[config.mk]
export PLATFORM = asap7
export DESIGN_NAME = serial_adder
export DESIGN_NICKNAME = d
export VERILOG_FILES = /design/src/rtl/serial_adder.sv
export SDC_FILE = /design/constraint.sdc
export NUM_CORES = 1
export LEC_CHECK = 0
export BUFFER_PORTS_ARGS = -buffer_cell BUFx2_ASAP7_75t_R
export CORE_ASPECT_RATIO = 1.5
export CORE_MARGIN = 1.2
export CORE_UTILIZATION = 28
export CORNER = TC
export CTS_BUF_LIST = BUFx16f_ASAP7_75t_R
export CTS_CLUSTER_SIZE = 25
export DETAILED_ROUTE_END_ITERATION = 7
export SETUP_SLACK_MARGIN = 20.0
export SLEW_MARGIN = 20
export SYNTH_ARGS = -nofsm -noshare
export SYNTH_HDL_FRONTEND = slang
export SYNTH_SLANG_ARGS = --single-unit
[constraint.sdc]
# times in ps, capacitances in fF
create_clock -name clk -period 280 [get_ports clk]
set_input_delay 42 -clock clk [delete_from_list [all_inputs] [get_ports clk]]
set_output_delay 42 -clock clk [all_outputs]
set_load 0.5 [all_outputs]
[src/rtl/serial_adder.sv]
// Bit-serial adder: adds two WIDTH-bit operands one bit per clock, LSB first.
// Define SERIAL_ADDER_SUB_EN to add the 'sub' port for a-b via two's complement.
module serial_adder #(
  parameter int WIDTH = 8
) (
  input  logic             clk,
  input  logic             rst,
  input  logic             start,
  input  logic [WIDTH-1:0] a,
  input  logic [WIDTH-1:0] b,
  input  logic             cin,
`ifdef SERIAL_ADDER_SUB_EN
  input  logic             sub,
`endif
  output logic             busy,
  output logic             done,
  output logic [WIDTH-1:0] sum,
  output logic             cout
);

  localparam int CW = $clog2(WIDTH) + 1;
  localparam logic [CW-1:0] LAST_BIT = CW'(WIDTH - 1);

  localparam logic [1:0] IDLE  = 2'd0;
  localparam logic [1:0] SHIFT = 2'd1;
  localparam logic [1:0] DONE  = 2'd2;

  logic [1:0]       state_q, state_d;
  logic [WIDTH-1:0] a_sr_q, a_sr_d;
  logic [WIDTH-1:0] b_sr_q, b_sr_d;
  logic [WIDTH-1:0] res_q, res_d;
  logic             carry_q, carry_d;
  logic [CW-1:0]    cnt_q, cnt_d;
  logic [WIDTH-1:0] sum_q, sum_d;
  logic             cout_q, cout_d;

  logic             sum_bit;
  logic             carry_out;
  logic [WIDTH-1:0] b_load;
  logic             carry_load;

  // Subtraction is a + ~b + 1, so only the loaded addend and carry differ.
  always_comb begin
`ifdef SERIAL_ADDER_SUB_EN
    b_load     = sub ? ~b : b;
    carry_load = sub ? 1'b1 : cin;
`else
    b_load     = b;
    carry_load = cin;
`endif
  end

  always_comb begin
    sum_bit   = a_sr_q[0] ^ b_sr_q[0] ^ carry_q;
    carry_out = (a_sr_q[0] & b_sr_q[0]) | (carry_q & (a_sr_q[0] ^ b_sr_q[0]));
  end

  always_comb begin
    state_d = state_q;
    a_sr_d  = a_sr_q;
    b_sr_d  = b_sr_q;
    res_d   = res_q;
    carry_d = carry_q;
    cnt_d   = cnt_q;
    sum_d   = sum_q;
    cout_d  = cout_q;

    case (state_q)
      IDLE, DONE: begin
        if (start) begin
          a_sr_d  = a;
          b_sr_d  = b_load;
          carry_d = carry_load;
          cnt_d   = '0;
          state_d = SHIFT;
        end else begin
          state_d = IDLE;
        end
      end
      SHIFT: begin
        res_d   = {sum_bit, res_q[WIDTH-1:1]};
        a_sr_d  = a_sr_q >> 1;
        b_sr_d  = b_sr_q >> 1;
        carry_d = carry_out;
        cnt_d   = cnt_q + CW'(1);
        // The final bit goes straight to the outputs so sum is valid with done.
        if (cnt_q == LAST_BIT) begin
          sum_d   = {sum_bit, res_q[WIDTH-1:1]};
          cout_d  = carry_out;
          state_d = DONE;
        end
      end
      default: state_d = IDLE;
    endcase
  end

  always_ff @(posedge clk or posedge rst) begin
    if (rst) begin
      state_q <= IDLE;
      a_sr_q  <= '0;
      b_sr_q  <= '0;
      res_q   <= '0;
      carry_q <= 1'b0;
      cnt_q   <= '0;
      sum_q   <= '0;
      cout_q  <= 1'b0;
    end else begin
      state_q <= state_d;
      a_sr_q  <= a_sr_d;
      b_sr_q  <= b_sr_d;
      res_q   <= res_d;
      carry_q <= carry_d;
      cnt_q   <= cnt_d;
      sum_q   <= sum_d;
      cout_q  <= cout_d;
    end
  end

  assign busy = (state_q == SHIFT);
  assign done = (state_q == DONE);
  assign sum  = sum_q;
  assign cout = cout_q;

endmodule
Word-level counts from Yosys, hierarchy flattened
Index checks and enable logic that the tools add are counted.
Widths: inputs -> output; s select.
Storage, ports and cells
  register bits after elaboration: 40
  input port bits: 20
  output and inout bits: 11
  word-level logic and storage cells: 35
Cells by class
  add/subtract/negate cells: 1
  eq/ne operators: 5
  muxes and demuxes: 11
  bitwise logic cells: 5
  reduce and logical (&&, ||, !) cells: 5
Operators with widths (count)
  $pmux 8 s2: 2
  $mux 8: 2
  $pmux 4 s2: 1
  $add 4x1->4 const B: 1
  $eq 4x3->1 const B: 1
  $mux 4: 1
  $pmux 2 s2: 1
  $reduce_and 2->1: 2
  $and 1x1->1: 2
  $eq 2x1->1 const B: 1
  $eq 2x2->1 const B: 1
  $logic_not 2->1: 1
  $mux 1: 2
  $mux 2: 1
  $ne 2x1->1 const B: 1
  $ne 2x2->1 const B: 1
  $pmux 1 s2: 1
  $reduce_bool 2->1: 1
  $reduce_or 2->1: 1
  $xor 1x1->1: 2
  $or 1x1->1: 1

Longest topological paths before layout
Gate-level depths: netlist of run 1.
  word-level depth: 4
  depth in mapped cells: 6
  mapped depth without buffers: 5

Worst setup path after synthesis of run 1
Ideal clock, no wire load.
  kind: register to register
  start point: register state_q[1]
  end point: register b_sr_q[0]
  library setup time: 20.5 ps
  data arrival time: 193.7 ps
  required time: 259.5 ps
  setup slack: 65.9 ps
  stages on the path, launching flop included: 6
  buffers on the path: 2
  period minus slack after synthesis: 214.1 ps
  cell sequence: DFFASRHQNx1 > INVx4 > OA21x2 > BUFx6f > BUFx12f > AO221x2
Between the ends
  longest elaborated chain between the ends: 4
  elaborated cells between the ends (all ways): 8
  classes of those cells: eq/ne: 3; mux: 1; reduce/logical: 4
RTL lines
  start, declared: line 28  | logic [1:0] state_q, state_d;
  start signal, assigned: line 108  | state_q <= state_d;
  $eq 2x2->1 or $logic_not 2->1 (tied branches): line 68  | case (state_q)
  $reduce_or 2->1: line 68
  $ne 2x2->1 (no source line) or $reduce_bool 2->1 (tied branches)
  $reduce_and 2->1 (no source line)
  end signal, assigned: line 110  | b_sr_q <= b_sr_d;
  end, declared: line 30  | logic [WIDTH-1:0] b_sr_q, b_sr_d;
Several ways; a longest one is shown, not always the timed one.
A chain may end at the register's enable or synchronous reset.

Final worst setup path of run 1
  start point: register state_q[0]
  end point: output done
Between the ends
  longest elaborated chain between the ends: 1
RTL lines
  $eq 2x2->1: line 120  | assign done = (state_q == DONE);
  end, declared: line 16  | output logic done,
Every way passes these cells.

==> summary.md, run 1 <==
| Metric | Value |
|---|---|
| Status | `complete, no violations` |
| Placer Congestion | `0.5077` |
| Hold EP | `a_sr_q[7]` |
| Wire length on M2 | `198 µm` |
| HP Class | `input pin to flop` |
| DRC | `0` |
| Max clock buf depth | `2` |
| Iteration-0 DRC Markers | `99` |
| Register area | `14.78 µm²` |
| Flop2flop setup slack | `between 30 and 40 ps` |
| Number of top-level pins | `31` |
| GR Overflow Total | `0` |
| Wire length on M4 | `roughly 47 µm` |
| Layout area overhead | `25.54%` |
| Routed wire length | `529 µm` |
| First-pass GRT wire length | `858 µm` |
| Pleak | `20.88 nW` |
| Synth Area per Inst | `0.1547 µm²` |
| Register area share after synthesis | `0.5340` |
| Sw power | `approximately 280 µW` |
| R2r worst-path depth | `3` |
| CP Launch Point | `state_q[0]` |
| Synth warn | `1` |
| Final setup vio count | `0` |
| Flop pwr share | `0.358` |
| CTS tree | `built` |
| Critical path endpoint category | `output pin` |
| Starting Density | `0.2897` |
| DRT Pass-1 Iters | `4` |
| Yosys reg bits | `39` |
| Via total after detailed routing | `1898` |
| WL per Instance | `between 1.5 and 2 µm` |
| Largest net degree at the start of global routing | `40` |
| Switching share of total power | `0.3251` |
| Via-per-instance ratio | `5.700` |
| Tot GR Track Use | `0.04489` |
| Crit path time final | `approximately 260 ps` |
| # diodes | `0` |
| Worst-Skew Late Latency | `40 ps` |
| Post-Syn Instances | `179` |
| Hold Startpoint | `a[7]` |
| Clock root buffer | `BUFx16f` |
| Max-Cap Viols | `0` |
| # rows | `44` |
| Pwr/cell area | `24790 mW/mm²` |
| CTS buffer count | `5` |
| Antenna-violating nets left | `0` |
| Final hold violation count | `0` |
| Max Freq | `3880 MHz` |
| Critical path peak fanout | `25` |
| Setup Fix Bufs, Post-CTS | `0` |
| Largest vdd supply drop | `7.076 mV` |
| H-tree levels | `2` |
| Pint | `581.5 µW` |
| Cell Area, Placed | `32.89 µm²` |
| Power Total | `between 800 and 900 µW` |
| Post-route clock skew | `2.239 ps` |
| Final Core Density | `0.3636` |
| PortBufs | `30` |
| Slack of the critical path | `22.27 ps` |
| Worst R2R End | `a_sr_q[5]` |
| Core footprint | `~96 µm²` |
| Max Transition Viols Final | `0` |
| NumNets Final | `265` |
| Setup tns final | `0 ps` |
| Startpoint Class | `flop` |
| Die area | `approximately 150 µm²` |
| Multi-input gate area | `9.477 µm²` |
| Slew margin rel. | `0.6311` |
| Dpl ws | `40.54 ps` |
| Syn Std Cell Area | `roughly 28 µm²` |
| # hold bufs at CTS | `0` |
| Final Cell Area | `34.76 µm²` |
| CTS sink count | `39` |
| Fraction of layout cells with a size suffix above 1 | `0.3102` |
| Clock slew seen by the registers of the worst setup and hold paths | `between 10 and 15 ps` |
| CP Class | `flop to output pin` |
| Worst-Margin Slew | `118.1 ps` |
| Die Y | `14.58 µm` |
| Vias in the first global route | `roughly 1800` |
| Die Width | `10.52 µm` |
| Comb pwr share | `0.416` |
| WP data arrival | `between 200 and 250 ps` |
| Fillers | `around 490` |
| RSZ-0062 raised after global routing | `true` |
| Clock power frac | `0.226` |
| Hold depth | `2` |
| Cell variety after synth | `25` |
| Reg-to-Reg Start | `state_q[1]` |
| M3 wire len | `257 µm` |
| Critical Path RT | `between 200 and 250 ps` |
| Final Cycle Share | `0.9205` |
| Post-DP HPWL | `about 360 µm` |
==> through the flow <==
stage	cells	hold WS (ps)
5_1_grt	333	28.85
3_3_place_gp	325	67.68
4_1_cts	333	28.24
6_report	333	29.76
2_1_floorplan	217	54.38
3_5_place_dp	325	68.65
==> metal layers <==
layer  vias up  share of wire  GRT usage
M1         703              -          -
M7           -              0          0
M4          18          0.089    0.01839
M3         109           0.49    0.08259
M5           0          0.047    0.02314
M6           0              0          0
M2        1068           0.37    0.09737
==> registers in the layout, indices dropped and copies added (netlist names) <==
register	flops
cout	1
res_q	7
sum	8
b_sr_q	8
state_q	2
a_sr_q	8
cnt_q	4
carry_q	1
==> power by group through the flow <==
| stage | logic [mW] | registers (mW) | clock network [mW] |
|---|---|---|---|
| finish | 0.358 | 0.309 | 0.195 |
| global route | 0.379 | 0.313 | 0.202 |
| CTS | 0.360 | 0.308 | 0.196 |
| detailed placement | 0.356 | 0.310 | 0 |
| global placement | 0.354 | 0.311 | 0 |
| floorplan | 0.330 | 0.308 | 0 |
==> cell usage in the layout, fill, tap and decap left out <==
master and count:
AO32x1 2, AND2x2 2, OR3x1 9, BUFx2 30, OR5x1 9, OA31x2 1, NOR2x1 1, AND2x4 1
INVx1 40, OA21x2 17, AO21x1 3, AO221x1 7, AND5x1 1, DFFASRHQNx1 39, INVx4 1, OA211x2 1
AO31x2 2, BUFx3 4, AO221x2 8, FAx1 1, NAND2x1 1, AND3x1 17, INVx2 3, BUFx16f 5
TIEHIx1 39, INVx3 1
==> cells in the mapped netlist <==
cell type    instances  share of area
AO21x1               3         0.0095
AND3x1              17          0.054
AO32x1               2         0.0084
INVx4                1         0.0032
OR5x1                9          0.038
TIEHIx1              1         0.0016
DFFASRHQNx1         39           0.53
BUFx6f               4          0.021
AO221x1              7          0.037
BUFx12f              1         0.0095
OA21x2              17          0.063
AO31x2               2          0.017
OR3x1                9          0.028
NAND2x1              1         0.0032
AND2x2               3         0.0095
INVx1               41          0.065
FAx1                 1         0.0074
BUFx4f               1         0.0042
BUFx2                7          0.018
AND5x1               1         0.0042
NOR2x1               1         0.0032
AO221x2              8          0.046
OA211x2              1         0.0042
OA31x2               1         0.0079
BUFx3                1         0.0032
==> worst max path at each step <==
stage,to,slack (ps)
5_1_grt,done,18
4_1_cts,busy,20
3_3_place_gp,a_sr_q[5],41
6_report,done,22
3_5_place_dp,a_sr_q[5],41
2_1_floorplan,b_sr_q[0],66
==> logic make-up after synthesis <==
| group | count (synthesis) | synth area share |
|---|---|---|
| fa+ha+maj | 1 | 0.007372 |
| other cells | 1 | 0.001580 |
| flops | 39 | 0.5340 |
| compound gates | 41 | 0.1927 |
| simple gates | 41 | 0.1401 |
| buf+inv | 56 | 0.1243 |
==> critical path, stage by stage (launching register included) <==
cell and delay, ps:
DFFASRHQNx1 72, BUFx3 44, AND2x2 33, BUFx2 18
==> layout make-up <==
type / instances / share of cell area
well taps: 88 / 0.07383
tie cells: 39 / 0.04908
repair buffers: 34 / 0.07299
clock buffers: 5 / 0.04614
inverters: 42 / 0.05453
multi-input cells: 83 / 0.2727
clock inverters: 3 / 0.005453
flip-flops and latches: 39 / 0.4253
==> repair_timing <==
action | 4_1_cts | 5_1_grt
setup endpoints to repair | 1 | 1
gates cloned | 0 | 0
gates resized for setup | 1 | 1
Note: power is estimated with default switching activity, not from simulation.
==> inputs of run 2 (changes only) <==
--- a/config.mk
+++ b/config.mk
@@ -10,7 +10,7 @@
 export CORE_MARGIN = 1.2
 export CORE_UTILIZATION = 28
 export CORNER = TC
-export CTS_BUF_LIST = BUFx16f_ASAP7_75t_R
+export CTS_BUF_LIST = BUFx8_ASAP7_75t_R
 export CTS_CLUSTER_SIZE = 25
 export DETAILED_ROUTE_END_ITERATION = 7
 export SETUP_SLACK_MARGIN = 20.0
==> run 2 against run 1 <==
Via count increased by 2.5%. Worst hold slack got worse by 9.5 ps. Die area unchanged. Sequential power about the same. Global-route usage decreased by 0.11 points. Register-to-register slack improved by 2 ps. Clock skew decreased by 0.27 ps. Count of clock-buffer cells in the layout increased by 1. Setup slack improved by 6.6 ps. Sequential share of layout area decreased by 0.14 points. Final area increased by 0.34%. First-iteration DRC count decreased by 31%.
==> summary.md, run 2 (same netlist as run 1, synthesis figures left out) <==
| Metric | Value |
|---|---|
| Status | `complete, no violations (unchanged)` |
| Critical path endpoint category | `output pin (unchanged)` |
| Layout area overhead | `25.96% (was 25.54%)` |
| Cell Area, Placed | `32.89 µm² (unchanged)` |
| Reg-to-Reg Start | `state_q[0] (was state_q[1])` |
| Pwr/cell area | `23410 mW/mm² (was 24790 mW/mm²)` |
| Via total after detailed routing | `1946 (was 1898)` |
| CP Class | `flop to output pin (unchanged)` |
| Top routing layer used | `M5 (unchanged)` |
| Final Cycle Share | `0.8970 (was 0.9205)` |
| Slowest-stage cell, CP | `DFFASRHQNx1 (unchanged)` |
| Worst path cell trace | `BUFx6f > AND2x2 > BUFx2 (was BUFx3 > AND2x2 > BUFx2)` |
| H-tree levels | `2 (unchanged)` |
| Routed wire length | `540 µm (was 529 µm)` |
| Clock root buffer | `BUFx8 (was BUFx16f)` |
| DRT Pass-1 Iters | `4 (unchanged)` |
| Fraction of layout cells with a size suffix above 1 | `0.3294 (was 0.3102)` |
| Starting Density | `0.2897 (unchanged)` |
| Vias in the first global route | `1758 (was 1761)` |
| Largest vdd supply drop | `4.377 mV (was 7.076 mV)` |
| RSZ-0062 raised after global routing | `false (was true)` |
| Via-per-instance ratio | `5.724 (was 5.700)` |
| CTS sink count | `39 (unchanged)` |
| Die area | `153.4 µm² (unchanged)` |
| CP Launch Point | `state_q[0] (unchanged)` |
| CP delay by family, top | `flip-flops (unchanged)` |
| Startpoint Class | `flop (unchanged)` |
| NumNets Final | `272 (was 265)` |
| Hold Startpoint | `b[7] (was a[7])` |
| Critical Path RT | `238 ps (about the same)` |
| Placer Congestion | `0.5077 (unchanged)` |
| Largest net degree at the start of global routing | `40 (unchanged)` |
| Max Transition Viols Final | `0 (unchanged)` |
| Crit path time final | `251.1 ps (was 257.7 ps)` |
| Most frequent cells in the layout | `INVx1, DFFASRHQNx1, TIEHIx1 (unchanged)` |
| Antenna-violating nets left | `0 (unchanged)` |
| Critical path peak fanout | `25 (unchanged)` |
| Wire length on M4 | `45 µm (was 47 µm)` |
| HP Class | `input pin to flop (unchanged)` |
| Die Y | `14.58 µm (unchanged)` |
| Setup tns final | `0 ps (unchanged)` |
| GR Overflow Total | `0 (unchanged)` |
| CTS buffer count | `5 (unchanged)` |
| Core footprint | `95.59 µm² (unchanged)` |
| Worst-Margin Slew | `121.1 ps (was 118.1 ps)` |
| Number of top-level pins | `31 (unchanged)` |
| M3 wire len | `267 µm (was 257 µm)` |
| Wire length on M2 | `203 µm (was 198 µm)` |
| Post-route clock skew | `1.972 ps (was 2.239 ps)` |
| Post-Layout Cell Count | `340 (was 333)` |
| Max clock buf depth | `2 (unchanged)` |
| Max Freq | `3982 MHz (was 3880 MHz)` |
| Final Cell Area | `34.88 µm² (was 34.76 µm²)` |
| Final hold violation count | `0 (unchanged)` |
| WL per Instance | `1.588 µm (was 1.589 µm)` |
| Final setup vio count | `0 (unchanged)` |
| Dpl cells | `325 (unchanged)` |
| Die Width | `10.52 µm (unchanged)` |
| Most common cell after layout, fill and taps aside | `INVx1 (unchanged)` |
| DRC | `0 (unchanged)` |
| # rows | `44 (unchanged)` |
| Tot GR Track Use | `0.04384 (was 0.04489)` |
| Pleak | `21.09 nW (was 20.88 nW)` |
| Iteration-0 DRC Markers | `68 (was 99)` |
| Clock slew seen by the registers of the worst setup and hold paths | `15 ps (was 11 ps)` |
| # diodes | `0 (unchanged)` |
| PortBufs | `30 (unchanged)` |
| Post-DP HPWL | `361.1 µm (unchanged)` |
| Fillers | `498 (was 493)` |
| Slew margin rel. | `0.6216 (was 0.6311)` |
| CTS tree | `built (unchanged)` |
| Critical path buffers and inverters | `2 (unchanged)` |
| CP peak stage delay | `76 ps (was 72 ps)` |
| WP data arrival | `209 ps (was 216 ps)` |
| First-pass GRT wire length | `849 µm (was 858 µm)` |
| Max-Cap Viols | `0 (unchanged)` |
| Worst-Skew Late Latency | `48 ps (was 40 ps)` |
==> run 2: changes by cell type in the layout (fill, tap and decap cells not counted), sizes merged <==
cell  delta
BUF      +8
INV      -1
==> run 2: area by class of cell <==
cell class | instances | area [µm²] | share of cell area
Multi-Input combinational cell | 83 | 9.477 | 0.2717
Clock inverter | 2 | 0.1312 | 0.003763
Tie cell | 39 | 1.706 | 0.04891
Clock buffer | 6 | 1.050 | 0.03010
Inverter | 42 | 1.895 | 0.05435
Sequential cell | 39 | 14.78 | 0.4239
Tap cell | 88 | 2.566 | 0.07358
Timing Repair Buffer | 41 | 3.266 | 0.09365
==> run 2: what timing repair did <==
action,in CTS,in global routing
hold endpoints to repair,0,0
hold buffers,0,0
resized for setup,2,3
setup buffers,0,7
setup endpoints to repair,1,2
pin swaps,0,0
==> run 2: path summary, 6_finish.rpt <==
path	end	slack (ps)	cells after the start
max reg2reg	sum[4]	37	4
min	b_sr_q[7]	20	2
max in group asynchronous	b_sr_q[0]	216	3
min in group asynchronous	sum[5]	32	3
max	done	29	3
min reg2reg	a_sr_q[7]	68	2
==> run 2: metrics by stage <==
step                      setup WS, ps  power (mW)  hold WS, ps    util
after detailed placement         40.54      0.6665        68.65  0.3441
after CTS                        16.45      0.8023        19.72  0.3572
after global placement           41.26      0.6645        67.68  0.3441
final                            28.85      0.8163        20.28  0.3649
after global routing             23.90      0.8482        19.30  0.3649
after floorplan                  65.86      0.6378        54.38       -
==> run 2: power breakdown <==
part	internal (mW)	switching, mW	total (mW)
logic	0.192	0.186	0.377
registers	0.276	0.0304	0.307
clock network	0.0750	0.0573	0.132
total	0.543	0.273	0.816
==> run 2: layer usage <==
layer | vias up | global-route usage
M4 | 21 | 0.01760
M5 | 0 | 0.01991
M3 | 98 | 0.08239
M7 | - | 0
M6 | 0 | 0
M2 | 1110 | 0.09569
M1 | 717 | -
==> inputs of run 3 (changes only) <==
--- a/config.mk
+++ b/config.mk
@@ -6,7 +6,7 @@
 export NUM_CORES = 1
 export LEC_CHECK = 0
 export BUFFER_PORTS_ARGS = -buffer_cell BUFx2_ASAP7_75t_R
-export CORE_ASPECT_RATIO = 1.5
+export CORE_ASPECT_RATIO = 2
 export CORE_MARGIN = 1.2
 export CORE_UTILIZATION = 28
 export CORNER = TC
==> constraint.sdc (replaced) <==
# times in ps, capacitances in fF
create_clock -name clk -period 280 [get_ports clk]
set_input_delay 14 -clock clk [delete_from_list [all_inputs] [get_ports clk]]
set_output_delay 14 -clock clk [all_outputs]
set_load 0.5 [all_outputs]
==> run 3 against run 2 <==
Global-route usage grew 0.29 points. Wire length grew 3.5%. Power is 3.2% lower. Via count fell by 1.8%. Critical path type unchanged. Register-to-register slack better by 3 ps. Clock power decreased by 8%. Count of clock-buffer cells in the layout fell by 1. Critical endpoint unchanged. Flip-flop and latch count unchanged. Cell count rose by 2.6%.
==> summary.md, run 3 (same netlist as run 1, synthesis figures left out) <==
| Metric | Value |
|---|---|
| Status | `complete, no violations (unchanged)` |
| Die Y | `16.46 µm (was 14.58 µm)` |
| Final Cell Area | `34.61 µm² (was 34.88 µm²)` |
| Final Core Density | `0.3608 (was 0.3649)` |
| Worst-Margin Slew | `120.2 ps (was 121.1 ps)` |
| Startpoint Class | `flop (unchanged)` |
| CTS sink count | `39 (unchanged)` |
| Via-per-instance ratio | `5.476 (was 5.724)` |
| Wire length on M2 | `192 µm (was 203 µm)` |
| Die Width | `9.431 µm (was 10.52 µm)` |
| Placer Congestion | `0.5391 (was 0.5077)` |
| Final Cycle Share | `0.8770 (was 0.8970)` |
| Die area | `155.3 µm² (was 153.4 µm²)` |
| Critical Path RT | `266 ps (was 238 ps)` |
| CP Class | `flop to output pin (unchanged)` |
| First-pass GRT wire length | `901 µm (was 849 µm)` |
| Most frequent cells in the layout | `INVx1, DFFASRHQNx1, TIEHIx1 (unchanged)` |
| Final setup vio count | `0 (unchanged)` |
| Flop2flop setup slack | `40 ps (was 37 ps)` |
| RSZ-0062 raised after global routing | `false (unchanged)` |
| Worst-Skew Late Latency | `48 ps (about the same)` |
| Final hold slack | `1.452 ps (was 20.28 ps)` |
| # diodes | `0 (unchanged)` |
| DRT Pass-1 Iters | `4 (unchanged)` |
| NumNets Final | `268 (was 272)` |
| Core footprint | `95.92 µm² (was 95.59 µm²)` |
| Max-Cap Viols | `0 (unchanged)` |
| Cell Area, Placed | `33.30 µm² (was 32.89 µm²)` |
| Starting Density | `0.2886 (was 0.2897)` |
| Vias in the first global route | `1825 (was 1758)` |
| Clock root buffer | `BUFx8 (unchanged)` |
| Crit path time final | `245.6 ps (was 251.1 ps)` |
| Clock slew seen by the registers of the worst setup and hold paths | `16 ps (was 15 ps)` |
| # rows | `51 (was 44)` |
| Critical path endpoint category | `output pin (unchanged)` |
| Multi-input gate area | `9.477 µm² (unchanged)` |
| WP data arrival | `232 ps (was 209 ps)` |
| Max clock buf depth | `2 (unchanged)` |
| M3 wire len | `303 µm (was 267 µm)` |
| Final hold violation count | `0 (unchanged)` |
| Layout area overhead | `25.01% (was 25.96%)` |
| H-tree levels | `2 (unchanged)` |
| WL per Instance | `1.602 µm (was 1.588 µm)` |
| Max Transition Viols Final | `0 (unchanged)` |
| Critical path peak fanout | `18 (was 25)` |
| HP Class | `input pin to flop (unchanged)` |
| Wire length on M4 | `33 µm (was 45 µm)` |
| Antenna-violating nets left | `0 (unchanged)` |
| Number of top-level pins | `31 (unchanged)` |
| Pleak | `19.78 nW (was 21.09 nW)` |
| Largest vdd supply drop | `4.621 mV (was 4.377 mV)` |
| Setup tns final | `0 ps (unchanged)` |
| Setup Fix Bufs, Post-CTS | `0 (unchanged)` |
| CTS tree | `built (unchanged)` |
| Most common cell after layout, fill and taps aside | `INVx1 (unchanged)` |
| Max Freq | `4072 MHz (was 3982 MHz)` |
| Post-route clock skew | `2.183 ps (was 1.972 ps)` |
| PortBufs | `30 (unchanged)` |
| Largest net degree at the start of global routing | `40 (unchanged)` |
| Register area | `14.78 µm² (unchanged)` |
| Iteration-0 DRC Markers | `44 (was 68)` |
| Via total after detailed routing | `1911 (was 1946)` |
| GR Overflow Total | `0 (unchanged)` |
| Tot GR Track Use | `0.04670 (was 0.04384)` |
| CTS buffer count | `5 (unchanged)` |
| Routed wire length | `559 µm (was 540 µm)` |
| Slew margin rel. | `0.6244 (was 0.6216)` |
| Pwr/cell area | `22830 mW/mm² (was 23410 mW/mm²)` |
| Post-DP HPWL | `406.6 µm (was 361.1 µm)` |
| Fraction of layout cells with a size suffix above 1 | `0.3117 (was 0.3294)` |
| DRC | `0 (unchanged)` |
| Fillers | `505 (was 498)` |
[run 3: cell count changes in the layout (fill, tap and decap cells not counted), sizes merged]
cell,change
BUF,-5
[run 3: layout make-up]
cell class / count / area share
Sequential cell: 39 / 0.4271
Multi-Input combinational cell: 83 / 0.2738
Tap cell: 102 / 0.08593
Timing Repair Buffer: 37 / 0.07961
Inverter: 42 / 0.05434
Tie cell: 39 / 0.04928
Clock buffer: 5 / 0.02527
Clock inverter: 2 / 0.004634
[run 3: final timing paths]
check,start,endpoint,cells after the start
max in group asynchronous,rst,sum[2],3
min reg2reg,a_sr_q[7],a_sr_q[7],2
min in group asynchronous,rst,cout,3
max,state_q[1],done,4
min,a[2],a_sr_q[2],3
max reg2reg,state_q[0],sum[7],3
[run 3: through the flow]
| stage | instances | setup WS, ps | power (mW) |
|---|---|---|---|
| global placement | 339 | 46.33 | 0.6666 |
| global route | 349 | 28.18 | 0.8223 |
| detailed placement | 339 | 43.32 | 0.6692 |
| floorplan | 217 | 65.86 | 0.6378 |
| finish | 349 | 34.44 | 0.7904 |
| CTS | 348 | 33.76 | 0.7947 |
[run 3: power by group]
group / internal (mW) / switching [mW] / leakage, nW
Sequential: 0.276 / 0.0324 / 6.86
Combinational: 0.179 / 0.181 / 11.5
Clock: 0.0640 / 0.0577 / 1.37
[run 3: repair_timing]
action                                  in CTS  in global routing
hold buffers                                 2                  1
hold endpoints to repair                     2                  1
resized for setup                            1                  0
endpoints found under the setup margin       1                  0
[run 3: per-layer routing]
layer / GRT usage / part of all wire
M3: 0.1003 / 0.54
M4: 0.01190 / 0.059
M7: 0 / 0
M5: 0.02690 / 0.054
M2: 0.08780 / 0.34
M6: 0 / 0
[run 3: critical path, stage by stage, from the launching register on]
cell and delay [ps]:
DFFASRHQNx1 90, INVx4 15, BUFx3 32, AND2x2 27
BUFx2 17
